## config.mk

```make
export PLATFORM = ihp-sg13g2
export DESIGN_NAME = uart_tx_fifo
export DESIGN_NICKNAME = d
export VERILOG_FILES = /design/src/rtl/soc_pkg.sv /design/src/rtl/sync_fifo.sv /design/src/rtl/uart_tx_fifo.sv
export SDC_FILE = /design/constraint.sdc
export NUM_CORES = 1
export LEC_CHECK = 0
export BUFFER_PORTS_ARGS = -buffer_cell sg13g2_buf_4
export CAP_MARGIN = 20
export CORE_ASPECT_RATIO = 1.75
export CORE_MARGIN = 24
export CORE_UTILIZATION = 50
export DETAILED_ROUTE_END_ITERATION = 7
export PLACE_DENSITY = 0.69
export SYNTH_ARGS = -nofsm -noshare
export SYNTH_HDL_FRONTEND = slang
export SYNTH_HIERARCHICAL = 1
export SYNTH_SLANG_ARGS = --single-unit
export TNS_END_PERCENT = 100
```

## constraint.sdc

```tcl
create_clock -name clk -period 1.8 [get_ports clk]
set_input_delay 0.45 -clock clk [delete_from_list [all_inputs] [get_ports clk]]
set_output_delay 0.45 -clock clk [all_outputs]
set_load 0.1 [all_outputs]
```

## src/rtl/soc_pkg.sv

```systemverilog
// Shared SoC definitions: UART TX drain FSM encoding and the UART register
// offsets mem_ctl decodes into push, flush, ovf_clr and status reads.
package soc_pkg;

    typedef enum logic [1:0] {
        IDLE      = 2'd0,
        LAUNCH    = 2'd1,
        WAIT_BUSY = 2'd2,
        WAIT_DONE = 2'd3
    } tx_state_e;

    typedef enum logic [3:0] {
        UART_REG_TXDATA = 4'h0,
        UART_REG_STATUS = 4'h4,
        UART_REG_FLUSH  = 4'h8,
        UART_REG_OVFCLR = 4'hC
    } uart_reg_e;

endpackage

```

## src/rtl/sync_fifo.sv

```systemverilog
// Circular register-array FIFO. The level counter is authoritative; full and
// empty decode from it. Flush drops everything queued and any same-cycle push.
module sync_fifo #(
    parameter int DEPTH  = 16,
    parameter int WIDTH  = 8,
    parameter int ADDR_W = $clog2(DEPTH)
) (
    input  logic              clk,
    input  logic              rst_n,
    input  logic              push,
    input  logic [WIDTH-1:0]  push_data,
    input  logic              pop,
    input  logic              flush,
    output logic [WIDTH-1:0]  rd_data,
    output logic [ADDR_W:0]   level,
    output logic              full,
    output logic              empty
);

    logic [WIDTH-1:0]  r_mem [DEPTH];
    logic [ADDR_W-1:0] r_wr_ptr;
    logic [ADDR_W-1:0] r_rd_ptr;
    logic [ADDR_W:0]   r_level;
    logic              w_wr_en;
    logic              w_rd_en;

    assign full    = (r_level == (ADDR_W+1)'(DEPTH));
    assign empty   = (r_level == '0);
    assign level   = r_level;
    assign rd_data = r_mem[r_rd_ptr];

    // A pop in the same cycle frees a slot, so a push into a full FIFO still lands.
    assign w_rd_en = pop && !empty && !flush;
    assign w_wr_en = push && !flush && (!full || w_rd_en);

    always_ff @(posedge clk) begin
        if (w_wr_en) begin
            r_mem[r_wr_ptr] <= push_data;
        end
    end

    always_ff @(posedge clk or negedge rst_n) begin
        if (!rst_n) begin
            r_wr_ptr <= '0;
            r_rd_ptr <= '0;
            r_level  <= '0;
        end else if (flush) begin
            r_rd_ptr <= r_wr_ptr;
            r_level  <= '0;
        end else begin
            if (w_wr_en) begin
                r_wr_ptr <= r_wr_ptr + 1'b1;
            end
            if (w_rd_en) begin
                r_rd_ptr <= r_rd_ptr + 1'b1;
            end
            case ({w_wr_en, w_rd_en})
                2'b10:   r_level <= r_level + 1'b1;
                2'b01:   r_level <= r_level - 1'b1;
                default: r_level <= r_level;
            endcase
        end
    end

endmodule

```

## src/rtl/uart_tx_fifo.sv

```systemverilog
// Buffered UART TX front-end: queues CPU byte writes and drains them one at a
// time to the serializer. Handshake: uart_tx_en is a one-cycle launch with uart_tx_data; uart_tx_busy high means the serializer took it.
module uart_tx_fifo
    import soc_pkg::*;
#(
    parameter int DEPTH        = 16,
    parameter int ADDR_W       = 4,
    parameter int BUSY_TIMEOUT = 4
) (
    input  logic            clk,
    input  logic            rst_n,
    input  logic            push,
    input  logic [7:0]      push_data,
    input  logic            flush,
    input  logic            ovf_clr,
    output logic            full,
    output logic            empty,
    output logic [ADDR_W:0] level,
    output logic            overflow,
    output logic            tx_idle,
    output logic            uart_tx_en,
    output logic [7:0]      uart_tx_data,
    input  logic            uart_tx_busy,
    output tx_state_e       dbg_state
);

    localparam int TMR_W = $clog2(BUSY_TIMEOUT + 1);

    tx_state_e        r_state;
    logic             r_tx_en;
    logic [7:0]       r_tx_data;
    logic [TMR_W-1:0] r_timer;
    logic             r_overflow;
    logic             w_pop;
    logic             w_ovf_event;
    logic [7:0]       w_rd_data;

    sync_fifo #(
        .DEPTH  (DEPTH),
        .WIDTH  (8),
        .ADDR_W (ADDR_W)
    ) u_fifo (
        .clk       (clk),
        .rst_n     (rst_n),
        .push      (push),
        .push_data (push_data),
        .pop       (w_pop),
        .flush     (flush),
        .rd_data   (w_rd_data),
        .level     (level),
        .full      (full),
        .empty     (empty)
    );

    assign w_pop       = (r_state == IDLE) && !empty && !uart_tx_busy && !flush;
    assign w_ovf_event = push && !flush && full && !w_pop;

    assign tx_idle      = empty && (r_state == IDLE);
    assign uart_tx_en   = r_tx_en;
    assign uart_tx_data = r_tx_data;
    assign overflow     = r_overflow;
    assign dbg_state    = r_state;

    always_ff @(posedge clk or negedge rst_n) begin
        if (!rst_n) begin
            r_state   <= IDLE;
            r_tx_en   <= 1'b0;
            r_tx_data <= 8'h00;
            r_timer   <= '0;
        end else begin
            case (r_state)
                IDLE: begin
                    if (w_pop) begin
                        r_tx_data <= w_rd_data;
                        r_tx_en   <= 1'b1;
                        r_state   <= LAUNCH;
                    end
                end
                LAUNCH: begin
                    r_tx_en <= 1'b0;
                    r_timer <= TMR_W'(BUSY_TIMEOUT);
                    r_state <= WAIT_BUSY;
                end
                WAIT_BUSY: begin
                    // A serializer that never raises busy is assumed to have taken the byte.
                    if (uart_tx_busy) begin
                        r_state <= WAIT_DONE;
                    end else begin
                        r_timer <= r_timer - 1'b1;
                        if (r_timer <= TMR_W'(1)) begin
                            r_state <= IDLE;
                        end
                    end
                end
                WAIT_DONE: begin
                    if (!uart_tx_busy) begin
                        r_state <= IDLE;
                    end
                end
                default: r_state <= IDLE;
            endcase
        end
    end

    always_ff @(posedge clk or negedge rst_n) begin
        if (!rst_n) begin
            r_overflow <= 1'b0;
        end else if (w_ovf_event) begin
            r_overflow <= 1'b1;
        end else if (ovf_clr) begin
            r_overflow <= 1'b0;
        end
    end

endmodule

```

Yosys cells after proc, flatten, opt, wreduce, memory -nomap -nowiden. Memory sizes are Yosys's and may differ from the RTL's. A register that Yosys moved wholly into a read port is not among the register bits. Cells that the tools add are included.

Register bits after elaboration: 20. Memory bits (writable): 128. Input port bits: 14. Output and inout bits: 20. Word-level logic and storage cells: 71. Memories: 1.

$add $sub $neg: 5. Order comparisons: 1. Equality and inequality tests: 10. Muxes and demuxes: 17. Bitwise logic cells: 1. Reduce and logical (&&, ||, !) cells: 29.

Memory list: u_fifo.r_mem (depth 16, width 8, rd ports 1, clocked after Yosys merged registers in 1, write ports 1, RTL line sync_fifo.sv:20) `logic [WIDTH-1:0] r_mem [DEPTH];`.

Operator list (count): logical AND 1 bit (10); one-hot mux 5 bit (2 select lines) (1); adder 4 x 1 -> 4 bit (second input constant) (2); 2-to-1 mux 2 bit (4); 2-to-1 mux 4 bit (2); one-hot mux 2 bit (4 select lines) (1); AND reduction 2 bit (4); nonzero test 2 bit (4); == test 2 bit (second input constant) (3); zero test 1 bit (6); one-hot mux 3 bit (2 select lines) (1); adder 5 x 1 -> 5 bit (second input constant) (1); == test 5 bit (second input constant) (1); zero test 5 bit (1); 2-to-1 mux 1 bit (5); 2-to-1 mux 5 bit (1); subtractor 5 x 1 -> 5 bit (second input constant) (1); == test 2 x 1 -> 1 bit (second input constant) (2); != test 2 bit (second input constant) (2); less-or-equal comparator 3 x 1 -> 1 bit (second input constant) (1); 2-to-1 mux 3 bit (1); != test 3 bit (second input constant) (1); AND reduction 3 bit (1); nonzero test 3 bit (1); other kinds (6) (6).

Longest topological paths before layout. Gate-level depths: netlist of the first run.

Depth in word-level cells: 12. Mapped depth: 15. Gate-level depth less buffers: 10.

Hierarchy. The synthesis of the first run kept the hierarchy.

By module, submodules not included: sync_fifo (times used 1, cells an instance 507, area an instance 12673.5 µm²); uart_tx_fifo (times used 1, cells an instance 57, area an instance 1250.1 µm²).

Worst setup path after synthesis of the first run. No wires, ideal clock.

Kind: register -> register. Start point: reg u_fifo.r_level[3] (netlist: u_fifo/level[3]). End point: mem u_fifo.r_mem[10][0]. Arrival time: 2.322 ns. Data required time: 1.678 ns. Setup slack: -0.644 ns. Stages on the path, launching flop included: 16. Period minus slack after synthesis: 2.444 ns. Path through: dfrbpq_1 -> buf_8 -> nor4_2 -> nand2_2 -> inv_1 -> nor3_1 -> and2_2 -> buf_8 -> buf_4 -> nor2b_1 -> a21o_1 -> buf_8 -> nor3_1 -> nand2_1 -> buf_8 -> mux2_1.

Cells in the longest elaborated chain, start to end: 11. Elaborated cells between the ends (all ways): 13.

Ends and longest elaborated chain: start: declaration (RTL line sync_fifo.sv:23) `logic [ADDR_W:0] r_level;`; start signal: assignment (RTL line sync_fifo.sv:58) `2'b10: r_level <= r_level + 1'b1;`; start signal: assignment (RTL line sync_fifo.sv:59) `2'b01: r_level <= r_level - 1'b1;`; start signal: assignment (RTL line sync_fifo.sv:60) `default: r_level <= r_level;`; zero test 5 bit (RTL line sync_fifo.sv:28) `assign empty = (r_level == '0);`; net empty (RTL line uart_tx_fifo.sv:17) `output logic empty,`; zero test 1 bit (RTL line uart_tx_fifo.sv:55) `assign w_pop = (r_state == IDLE) && !empty && !uart_tx_busy && !flush;`; logical AND 1 bit (3 in series) (RTL line uart_tx_fifo.sv:55); net w_pop (RTL line uart_tx_fifo.sv:34) `logic w_pop;`; logical AND 1 bit (2 in series) (RTL line sync_fifo.sv:33) `assign w_rd_en = pop && !empty && !flush;`; logical OR 1 bit (RTL line sync_fifo.sv:34) `assign w_wr_en = push && !flush && (!full || w_rd_en);`; logical AND 1 bit (RTL line sync_fifo.sv:34); 2-to-1 mux 1 bit (RTL line sync_fifo.sv:37) `if (w_wr_en) begin`; 2-to-1 mux 1 bit (implied by the code) (RTL line sync_fifo.sv:38) `r_mem[r_wr_ptr] <= push_data;`; end: declaration (RTL line sync_fifo.sv:20).

The timed path passes the listed nets, and every way through them passes these cells.

Worst setup path in the final report of the first run.
Start point: reg u_fifo.r_level[1] (netlist: u_fifo/level[1]). End point: out full.

Cells in the longest elaborated chain, start to end: 1.

Ends and longest elaborated chain: == test 5 bit (RTL line sync_fifo.sv:27) `assign full = (r_level == (ADDR_W+1)'(DEPTH));`; end: declaration (RTL line uart_tx_fifo.sv:16) `output logic full,`.

No other way between the ends.

==> impl_results.md, run 1 <==
- FF-to-FF End: u_fifo/level[3]
- Final critical-path required period: 1.69 ns
- Worst EP required: 1.35 ns
- Multi-input logic area: 0.00540 mm2
- Hold buffers post-CTS: 0
- Power per cell area: 861 mW/mm2
- Dpl hpwl: 17.5 mm
- Gate count after technology mapping: 564
- Tapcells: 0
- Hold Crit Depth: 2
- Peak VDD IR: 15.8 mV
- Min-Delay Startpoint: push_data[1]
- Kind of critical path: reg2out
- First-pass GRT wire length: 36.3 mm
- DR pass1 iterations: 4
- # nets final: 803
- Slowest CP cell: or4_2
- Failing checks: fanout limit
- Crit-path cells: buf_1 > or4_2 > nor2_1 > buf_8
- CTS tree: done
- RSZ-0062 raised after global routing: false
- Vias per inst: 6.00
- Final period util: 93.8%
- Largest net degree at the start of global routing: 17
- Sequential cell area: 0.00765 mm2
- Core Rows: 57
- Final core utilization: 61.5%
- Worst hold path type: in2reg
- Final Wtd Congestion: 0.505
- Synth Flop Type: dfrbpq_1
- ANT cells: 0
- Vias: 4754
- Die width: 174 um
- Wl on Metal2: 13.8 mm
- Remaining DRCs: 0
- Global Route Usage Sum: 6.81%
- IO buf count: 33
- R2R Setup Slk: 0.17 ns
- CP max FO: 8
- Commonest cells after routing, fill and taps aside: dfrbpq_1, mux2_1, tiehi, buf_1, buf_4
- Number of routed nets with antenna violations: 0
- Total number of yosys warnings: 4
- Most common cell after layout, fill and taps aside: dfrbpq_1
- Share of layout cells above drive strength 1: 16.9%
- Die height: 269 um
- Seq cells post-synth: 156
- Max-fanout violation count: 1
- Worst setup SP type: register
- # clock sinks: 156
- Worst Path Buf+Inv: 2
- FMAX: 592 MHz
- Initial antenna violation count: 0
- Static leakage power: 0.776 uW
- Starting DRT DRC Count: 176
- Post-Route WL: 23.2 mm
- Die outline area: 0.0468 mm2
- Fin. max-slew vios: 0
- Layout Area Growth over Synthesis: 19.7%
- Total gr overflow: 0
- Slew HR: 84.2%
- CTS HTree Levels: 5
- Vias in the first global route: 5069
- Non-filler instance count after layout: 792
- CTS Buf Count: 49
- Resized Gates After CTS: 0
- Setup TNS: 0 ns
- Clock Tree Root: buf_8
- Clk Latency, worst-skew pair: 0.37 ns
- Arrival time of the worst setup path: 1.24 ns
- Reg2Reg Depth: 11
- Maximum clock path buffer count: 3
- Fin. Hold Viols: 0
- Worst Skew: 0.00722 ns
- WL Metal4: 305 um
- Placed insts: 738
- I/O pin total: 34
- Status: finished with violations
- Wire per inst: 29.3 um
- Critical path endpoint category: output pin
- Max Cap Viol: 0
- Sequential share of the synthesized area: 54.9%
- Routed wl Metal3: 9.12 mm
- Synth Cell Area: 0.0139 mm2
- Fill cells: 1298
- CP top delay family: simple AND/OR/NAND/NOR gates
- Final setup vio count: 0
- CP peak stage delay: 0.28 ns
- Reg clk slew, reported paths: 0.03 ns
- Synth cell types: 39
- Core area: 0.0271 mm2
- Reg2reg start: u_fifo/level[2]
- Initial core utilization: 51.4%
- Worst slew pin tran: 0.396 ns
- Post-CTS Repair Setup Buffers: 0
- Min-Delay Endpoint: u_fifo/r_mem[2][1]
- Syn Area/Cell: 24.7 um2
-- stage by stage --
stage                     worst slack, ns  total power, uW  hold WS, ns  instance area, um2
after floorplan                    -0.179             9860        0.293               14900
after global placement            0.00143            10500        0.284               15100
after detailed placement          -0.0203            10600        0.296               15100
after CTS                          0.0668            14400        0.272               16600
after global routing              0.00557            14900        0.266               16700
final                               0.112            14400        0.292               16700
-- synthesized netlist by cell type, types with 3 or more instances --
cell | number | area, um2
dfrbpq_1 | 156 | 7640
mux2_1 | 148 | 2690
mux4_1 | 28 | 1070
buf_1 | 24 | 174
nand2_1 | 22 | 160
buf_8 | 21 | 495
o21ai_1 | 20 | 181
nor2_1 | 17 | 123
a21oi_1 | 13 | 118
nor2b_1 | 13 | 118
inv_1 | 11 | 59.9
nor3_1 | 10 | 90.7
nand2b_1 | 9 | 81.6
buf_2 | 8 | 72.6
a221oi_1 | 6 | 87.1
nand3_1 | 6 | 54.4
a21o_1 | 5 | 63.5
buf_4 | 5 | 72.6
xor2_1 | 5 | 72.6
or2_1 | 4 | 36.3
and2_1 | 3 | 27.2
mux2_2 | 3 | 59.9
nor2_2 | 3 | 32.7
-- worst register-to-register path, stage by stage (launching register included) --
cell,delay [ns]
dfrbpq_2,0.22
nor4_2,0.20
nand2_2,0.14
inv_8,0.04
nor3_2,0.03
and2_2,0.10
buf_1,0.15
nand2b_1,0.11
inv_1,0.06
a22oi_1,0.24
or3_2,0.18
a21oi_1,0.05
-- cells by family (layout without fill, tap and decap cells) --
family	Yosys count	after routing	share of synthesized area, %
XOR/XNOR	7	7	0.730
other	1	128	0.0521
flip-flops	156	156	54.9
AND/OR/NAND/NOR	103	103	6.75
multiplexers	179	179	27.4
buffers and inverters	70	171	6.61
AO/OA/AOI/OAI	48	48	3.60
-- metal layers --
metal | share of wire, % | vias up | track usage [%]
Metal3 | 39 | 54 | 9.50
Metal5 | 0 | - | 0
Metal2 | 59 | 2211 | 18.8
Metal1 | - | 2489 | -
Metal4 | 1.3 | 0 | 0
-- flip-flops by register name, summed over array words and instances (netlist names) --
name	cells
dbg_state	2
uart_tx_en	1
uart_tx_data	8
r_timer	3
u_fifo/r_rd_ptr	4
u_fifo/r_mem	128
u_fifo/r_wr_ptr	4
u_fifo/level	5
overflow	1
-- final cells by class --
type | count | share of cell area, %
Timing Repair Buffer | 106 | 6.50
Inverter | 11 | 0.435
Sequential cell | 156 | 45.9
Multi-Input combinational cell | 337 | 32.4
Clock inverter | 4 | 0.131
Clock buffer | 50 | 9.07
Tie cell | 128 | 5.57
-- worst max path at each step --
stage	start	to	slack [ns]	cells past startpoint
after floorplan	u_fifo/level[0]	u_fifo/r_mem[12][0]	-0.18	15
after global placement	uart_tx_busy	u_fifo/r_mem[14][6]	0.001	8
after detailed placement	uart_tx_busy	u_fifo/r_mem[14][1]	-0.02	8
after CTS	u_fifo/level[1]	full	0.07	4
after global routing	u_fifo/level[2]	u_fifo/level[3]	0.006	11
final	u_fifo/level[1]	full	0.11	4
-- power breakdown --
part           internal (uW)  switching (uW)  total, uW
clock network           2640            1150       3800
logic                   1840            1520       3360
registers               6640             556       7190
No activity file was read; power rests on OpenSTA's default activity.
==> run 2: changes to the inputs <==
Settings changed: CORE_ASPECT_RATIO 1.75 to 1.5.
==> run 2 against run 1 <==
The flow still finishes with violations (fanout limit). Hold slack got worse by 0.0031 ns. Fmax is 0.20% lower. Highest routed layer unchanged. First-iteration DRC count rose by 27%. Flip-flop and latch count unchanged.
==> impl_results.md, run 2 (same netlist as run 1, synthesis figures left out) <==
- Status: finished with violations
- Failing checks: fanout limit
- Total Power: 14400 uW
- Peak VDD IR: 7.77 mV
- Post-Route WL: 23.2 mm
- Die outline area: 0.0465 mm2
- Vias in the first global route: 5270
- Global Route Usage Sum: 6.96%
- Max Cap Viol: 0
- Worst hold path type: in2async
- Starting DRT DRC Count: 223
- Worst slew pin tran: 0.422 ns
- Initial antenna violation count: 0
- Core Rows: 53
- First-pass GRT wire length: 37.1 mm
- Worst setup SP type: register
- Final critical-path required period: 1.69 ns
- CTS Buf Count: 49
- Max FFs per register: 128
- Share of layout cells above drive strength 1: 16.6%
- CP peak stage delay: 0.27 ns
- Maximum clock path buffer count: 3
- Arrival time of the worst setup path: 1.24 ns
- Fin. Hold Viols: 0
- Max-fanout violation count: 1
- Final Wtd Congestion: 0.512
- CTS tree: done
- Most common cell after layout, fill and taps aside: dfrbpq_1
- I/O pin total: 34
- Largest Register: u_fifo/r_mem
- Initial core utilization: 51.2%
- WL Metal4: 447 um
- Total gr overflow: 0
- Worst EP required: 1.35 ns
- Fin area: 0.0167 mm2
- Layout Area Growth over Synthesis: 20.2%
- FMAX: 591 MHz
- Die height: 252 um
- Clk Latency, worst-skew pair: 0.37 ns
- Reg clk slew, reported paths: 0.03 ns
- Power per cell area: 859 mW/mm2
- Fin. max-slew vios: 0
- Dpl hpwl: 17.5 mm
- # nets final: 805
- Remaining DRCs: 0
- Final period util: 94.0%
- CP max FO: 8
- Tapcells: 0
- ANT cells: 0
- Worst Path Buf+Inv: 2
- IO buf count: 33
- Critical path endpoint category: output pin
- Die width: 184 um
- Area after DPL: 0.0152 mm2
- Core area: 0.0272 mm2
- Worst Skew: 0.00758 ns
- Clock Tree Root: buf_8
- Final setup vio count: 0
- Hold buffers post-CTS: 0
- Crit-path cells: buf_1 > or4_2 > nor2_1 > buf_8
- Commonest cells after routing, fill and taps aside: dfrbpq_1, mux2_1, tiehi, buf_1
- # clock sinks: 156
- Largest net degree at the start of global routing: 17
- Routed wl Metal3: 9.53 mm
- Wl on Metal2: 13.3 mm
- CP top delay family: simple AND/OR/NAND/NOR gates
- Vias per inst: 5.95
- Vias: 4728
- Slowest CP cell: or4_2
- Number of routed nets with antenna violations: 0
- DR pass1 iterations: 4
- Slew HR: 83.2%
- CTS HTree Levels: 5
- Static leakage power: 0.779 uW
- Kind of critical path: reg2out
- Wire per inst: 29.2 um
- RSZ-0062 raised after global routing: false
[run 2: changes by cell type in the layout (fill, tap and decap cells not counted)]
| cell | before | now |
|---|---|---|
| buf_2 | 16 | 10 |
| buf_1 | 53 | 57 |
| buf_8 | 34 | 38 |
| a21o_1 | 4 | 5 |
| a21o_2 | 1 | 0 |
| buf_4 | 37 | 38 |
| nand2b_1 | 9 | 8 |
| nand2b_2 | 0 | 1 |
| nor4_1 | 1 | 2 |
| nor4_2 | 2 | 1 |
[run 2: area by class of cell]
cell class | count | area (um2)
Multi-Input combinational cell | 337 | 5390
Sequential cell | 156 | 7650
Inverter | 11 | 72.6
Clock inverter | 4 | 21.8
Fill cell | 1321 | 10500
Tie cell | 128 | 929
Clock buffer | 51 | 1520
Timing Repair Buffer | 108 | 1160
[run 2: routing by layer]
metal	track usage (%)	part of all wire, %	vias up
Metal3	10.2	41	70
Metal2	18.2	57	2173
Metal1	-	-	2485
Metal4	0.255	1.9	0
Metal5	0	0	-
[run 2: what timing repair did]
item	in CTS	in global routing
endpoints found under the setup margin	0	15
endpoints found under the hold margin	0	0
gates resized for setup	0	2
setup buffers	0	1
[run 2: through the flow]
stage	hold slack, ns	worst slack (ns)	instances	util (%)	TNS, ns
after floorplan	0.293	-0.179	691	-	-20.05
after global placement	0.286	0.0858	739	55.8	0
after detailed placement	0.305	-0.00757	739	55.8	-0.00757
after CTS	0.275	0.0676	794	61.4	0
after global routing	0.268	0.000316	795	61.5	0
final	0.289	0.108	795	61.5	0
[run 2: worst register-to-register path, delay by kind of cell (launching register included)]
| kind | cells | stage delay (ns) |
|---|---|---|
| muxes | 1 | 0.20 |
| buffers and inverters | 2 | 0.21 |
| DFF | 1 | 0.22 |
| and+or+nand+nor | 7 | 0.71 |
| AOI/OAI and AO/OA | 1 | 0.21 |
[run 2: path summary, 6_finish.rpt]
| path | from | to | slack, ns | cells past startpoint |
|---|---|---|---|---|
| setup reg to reg | u_fifo/level[2] | u_fifo/r_mem[12][3] | 0.13 | 11 |
| hold reg to reg | overflow | overflow | 0.31 | 2 |
| min in group clk | push_data[0] | u_fifo/r_mem[1][0] | 0.29 | 2 |
| setup / recovery | u_fifo/level[1] | full | 0.11 | 4 |
| hold / removal | rst_n | u_fifo/level[2] | 0.29 | 1 |
| max in group asynchronous | rst_n | u_fifo/r_rd_ptr[2] | 1.07 | 3 |
[run 2: where the power goes]
| group | internal (uW) | switching (uW) |
|---|---|---|
| Clock | 2650 | 1150 |
| Combinational | 1870 | 1500 |
| Sequential | 6640 | 571 |
| Total | 11200 | 3220 |
==> run 3: changes to the inputs <==
Settings changed: CORE_UTILIZATION 50 to 55, PLACE_DENSITY 0.69 to 0.75.
==> run 3 against run 2 <==
The run still ends with fanout limit unresolved. Wire length up 0.80%. Register-to-register slack better by 0.03 ns. Fmax up 0.49%. Die area down 7.1%. Worst setup slack better by 0.0083 ns. Sequential share of layout area up 0.23 points. Power up 0.15%. Highest routed layer unchanged.
==> impl_results.md, run 3 (same netlist as run 1, synthesis figures left out) <==
- Sequential cell area: 0.00765 mm2
- Power per cell area: 865 mW/mm2
- WHS: 0.287 ns
- CP startpoint: u_fifo/level[2]
- Vias: 4761
- Remaining DRCs: 0
- Reg2Reg Depth: 11
- Psw: 3280 uW
- Slew HR: 87.6%
- Most common cell after layout, fill and taps aside: dfrbpq_1
- FMAX: 594 MHz
- DR pass1 iterations: 4
- Fin area: 0.0167 mm2
- Worst hold path type: in2async
- Fill cells: 1046
- Layout Area Growth over Synthesis: 19.6%
- Multi-input logic area: 0.00539 mm2
- ANT cells: 0
- Tapcells: 0
- Peak VDD IR: 7.54 mV
- # clock sinks: 156
- Vias in the first global route: 5207
- Starting DRT DRC Count: 230
- CP max FO: 7
- CTS tree: done
- Kind of critical path: reg2out
- Dpl hpwl: 17.2 mm
- FF-to-FF End: u_fifo/r_mem[9][7]
- Reg2reg start: u_fifo/level[2]
- Total Power: 14400 uW
- Static leakage power: 0.624 uW
- Maximum clock path buffer count: 3
- Logic gate share of total power: 23.6%
- Number of routed nets with antenna violations: 0
- Fin. Hold Viols: 0
- Max Cap Viol: 0
- CTS HTree Levels: 5
- Reg clk slew, reported paths: 0.03 ns
- Core area: 0.0245 mm2
- Initial antenna violation count: 0
- IO buf count: 33
- Largest net degree at the start of global routing: 17
- # nets final: 802
- R2R Setup Slk: 0.16 ns
- Fin. max-slew vios: 0
- RSZ-0062 raised after global routing: false
- Sw Share: 22.7%
- Post-Route WL: 23.4 mm
- CTS Buf Count: 49
- P_int: 11100 uW
- Hold buffers post-CTS: 0
- Worst Skew: 0.00931 ns
- Final core utilization: 68.0%
- Total gr overflow: 0
- Clk Latency, worst-skew pair: 0.37 ns
- Max FFs per register: 128
- Largest Register: u_fifo/r_mem
- Initial core utilization: 56.8%
- Final critical-path required period: 1.68 ns
- Status: finished with violations
- Failing checks: fanout limit
- Worst slew pin tran: 0.310 ns
- Die height: 243 um
- Die width: 178 um
- Commonest cells after routing, fill and taps aside: dfrbpq_1, mux2_1, tiehi, buf_1, buf_4
- Clock Tree Root: buf_8
- Worst setup SP type: register
- Seq pwr share: 50.0%
- Core Rows: 50
- Area after DPL: 0.0151 mm2
- Final period util: 93.5%
- Worst setup endpoint: tx_idle
- First-pass GRT wire length: 37.0 mm
- Vias per inst: 6.03
- Final Wtd Congestion: 0.525
- Max-fanout violation count: 1
- Wire per inst: 29.7 um
- Final setup vio count: 0
- Die outline area: 0.0432 mm2
- Worst EP required: 1.35 ns
- I/O pin total: 34
- Arrival time of the worst setup path: 1.23 ns
- Critical path endpoint category: output pin
- Global Route Usage Sum: 7.62%
- Clock power frac: 26.4%
- Share of layout cells above drive strength 1: 17.3%
-- run 3: changes by cell type in the layout (fill, tap and decap cells not counted), sizes merged --
cell	delta
buf	-5
-- run 3: worst max-delay path, cell delays in order, from the launching register on --
cell and delay (ns):
dfrbpq_2 0.21, nor4_2 0.21, nand2_2 0.14, inv_8 0.04
and2_1 0.09, buf_4 0.16
-- run 3: how the worst min path moves through the flow --
stage	start	endpoint	slack, ns
after floorplan	u_fifo/r_wr_ptr[1]	u_fifo/r_rd_ptr[1]	0.29
after global placement	overflow	overflow	0.28
after detailed placement	overflow	overflow	0.29
after CTS	ovf_clr	overflow	0.27
after global routing	push_data[4]	u_fifo/r_mem[13][4]	0.26
final	rst_n	u_fifo/level[4]	0.29
-- run 3: power groups by stage --
| stage | sequential (uW) | combinational (uW) | clock [uW] |
|---|---|---|---|
| after floorplan | 7350 | 2500 | 0 |
| after detailed placement | 7240 | 3370 | 0 |
| final | 7200 | 3400 | 3800 |
| after global placement | 7190 | 3310 | 0 |
| after global routing | 7320 | 3640 | 4000 |
| after CTS | 7220 | 3410 | 3820 |
-- run 3: area by class of cell --
| class | instances | area share [%] |
|---|---|---|
| clock buffers | 49 | 9.03 |
| multi-input cells | 337 | 32.3 |
| inverters | 11 | 0.436 |
| clock inverters | 4 | 0.131 |
| flip-flops and latches | 156 | 45.9 |
| repair buffers | 105 | 6.56 |
| tie cells | 128 | 5.58 |
-- run 3: metrics by stage --
step	cells	TNS, ns	setup WS (ns)
detailed placement	736	0	0.0616
global placement	736	0	0.0863
floorplan	691	-20.05	-0.179
finish	790	0	0.116
CTS	789	0	0.0733
global route	790	0	0.0174
-- run 3: what timing repair did --
| item | CTS | global route |
|---|---|---|
| hold endpoints to repair | 0 | 0 |
| endpoints found under the setup margin | 0 | 18 |
| gates resized for setup | 0 | 2 |
| setup buffers | 0 | 1 |
-- run 3: metal layers --
layer | track usage [%] | vias to the layer above | wire, um
Metal2 | 20.3 | 2193 | 13200
Metal5 | 0 | - | 0
Metal3 | 11.1 | 79 | 9530
Metal4 | 0.167 | 0 | 713
Metal1 | - | 2489 | -
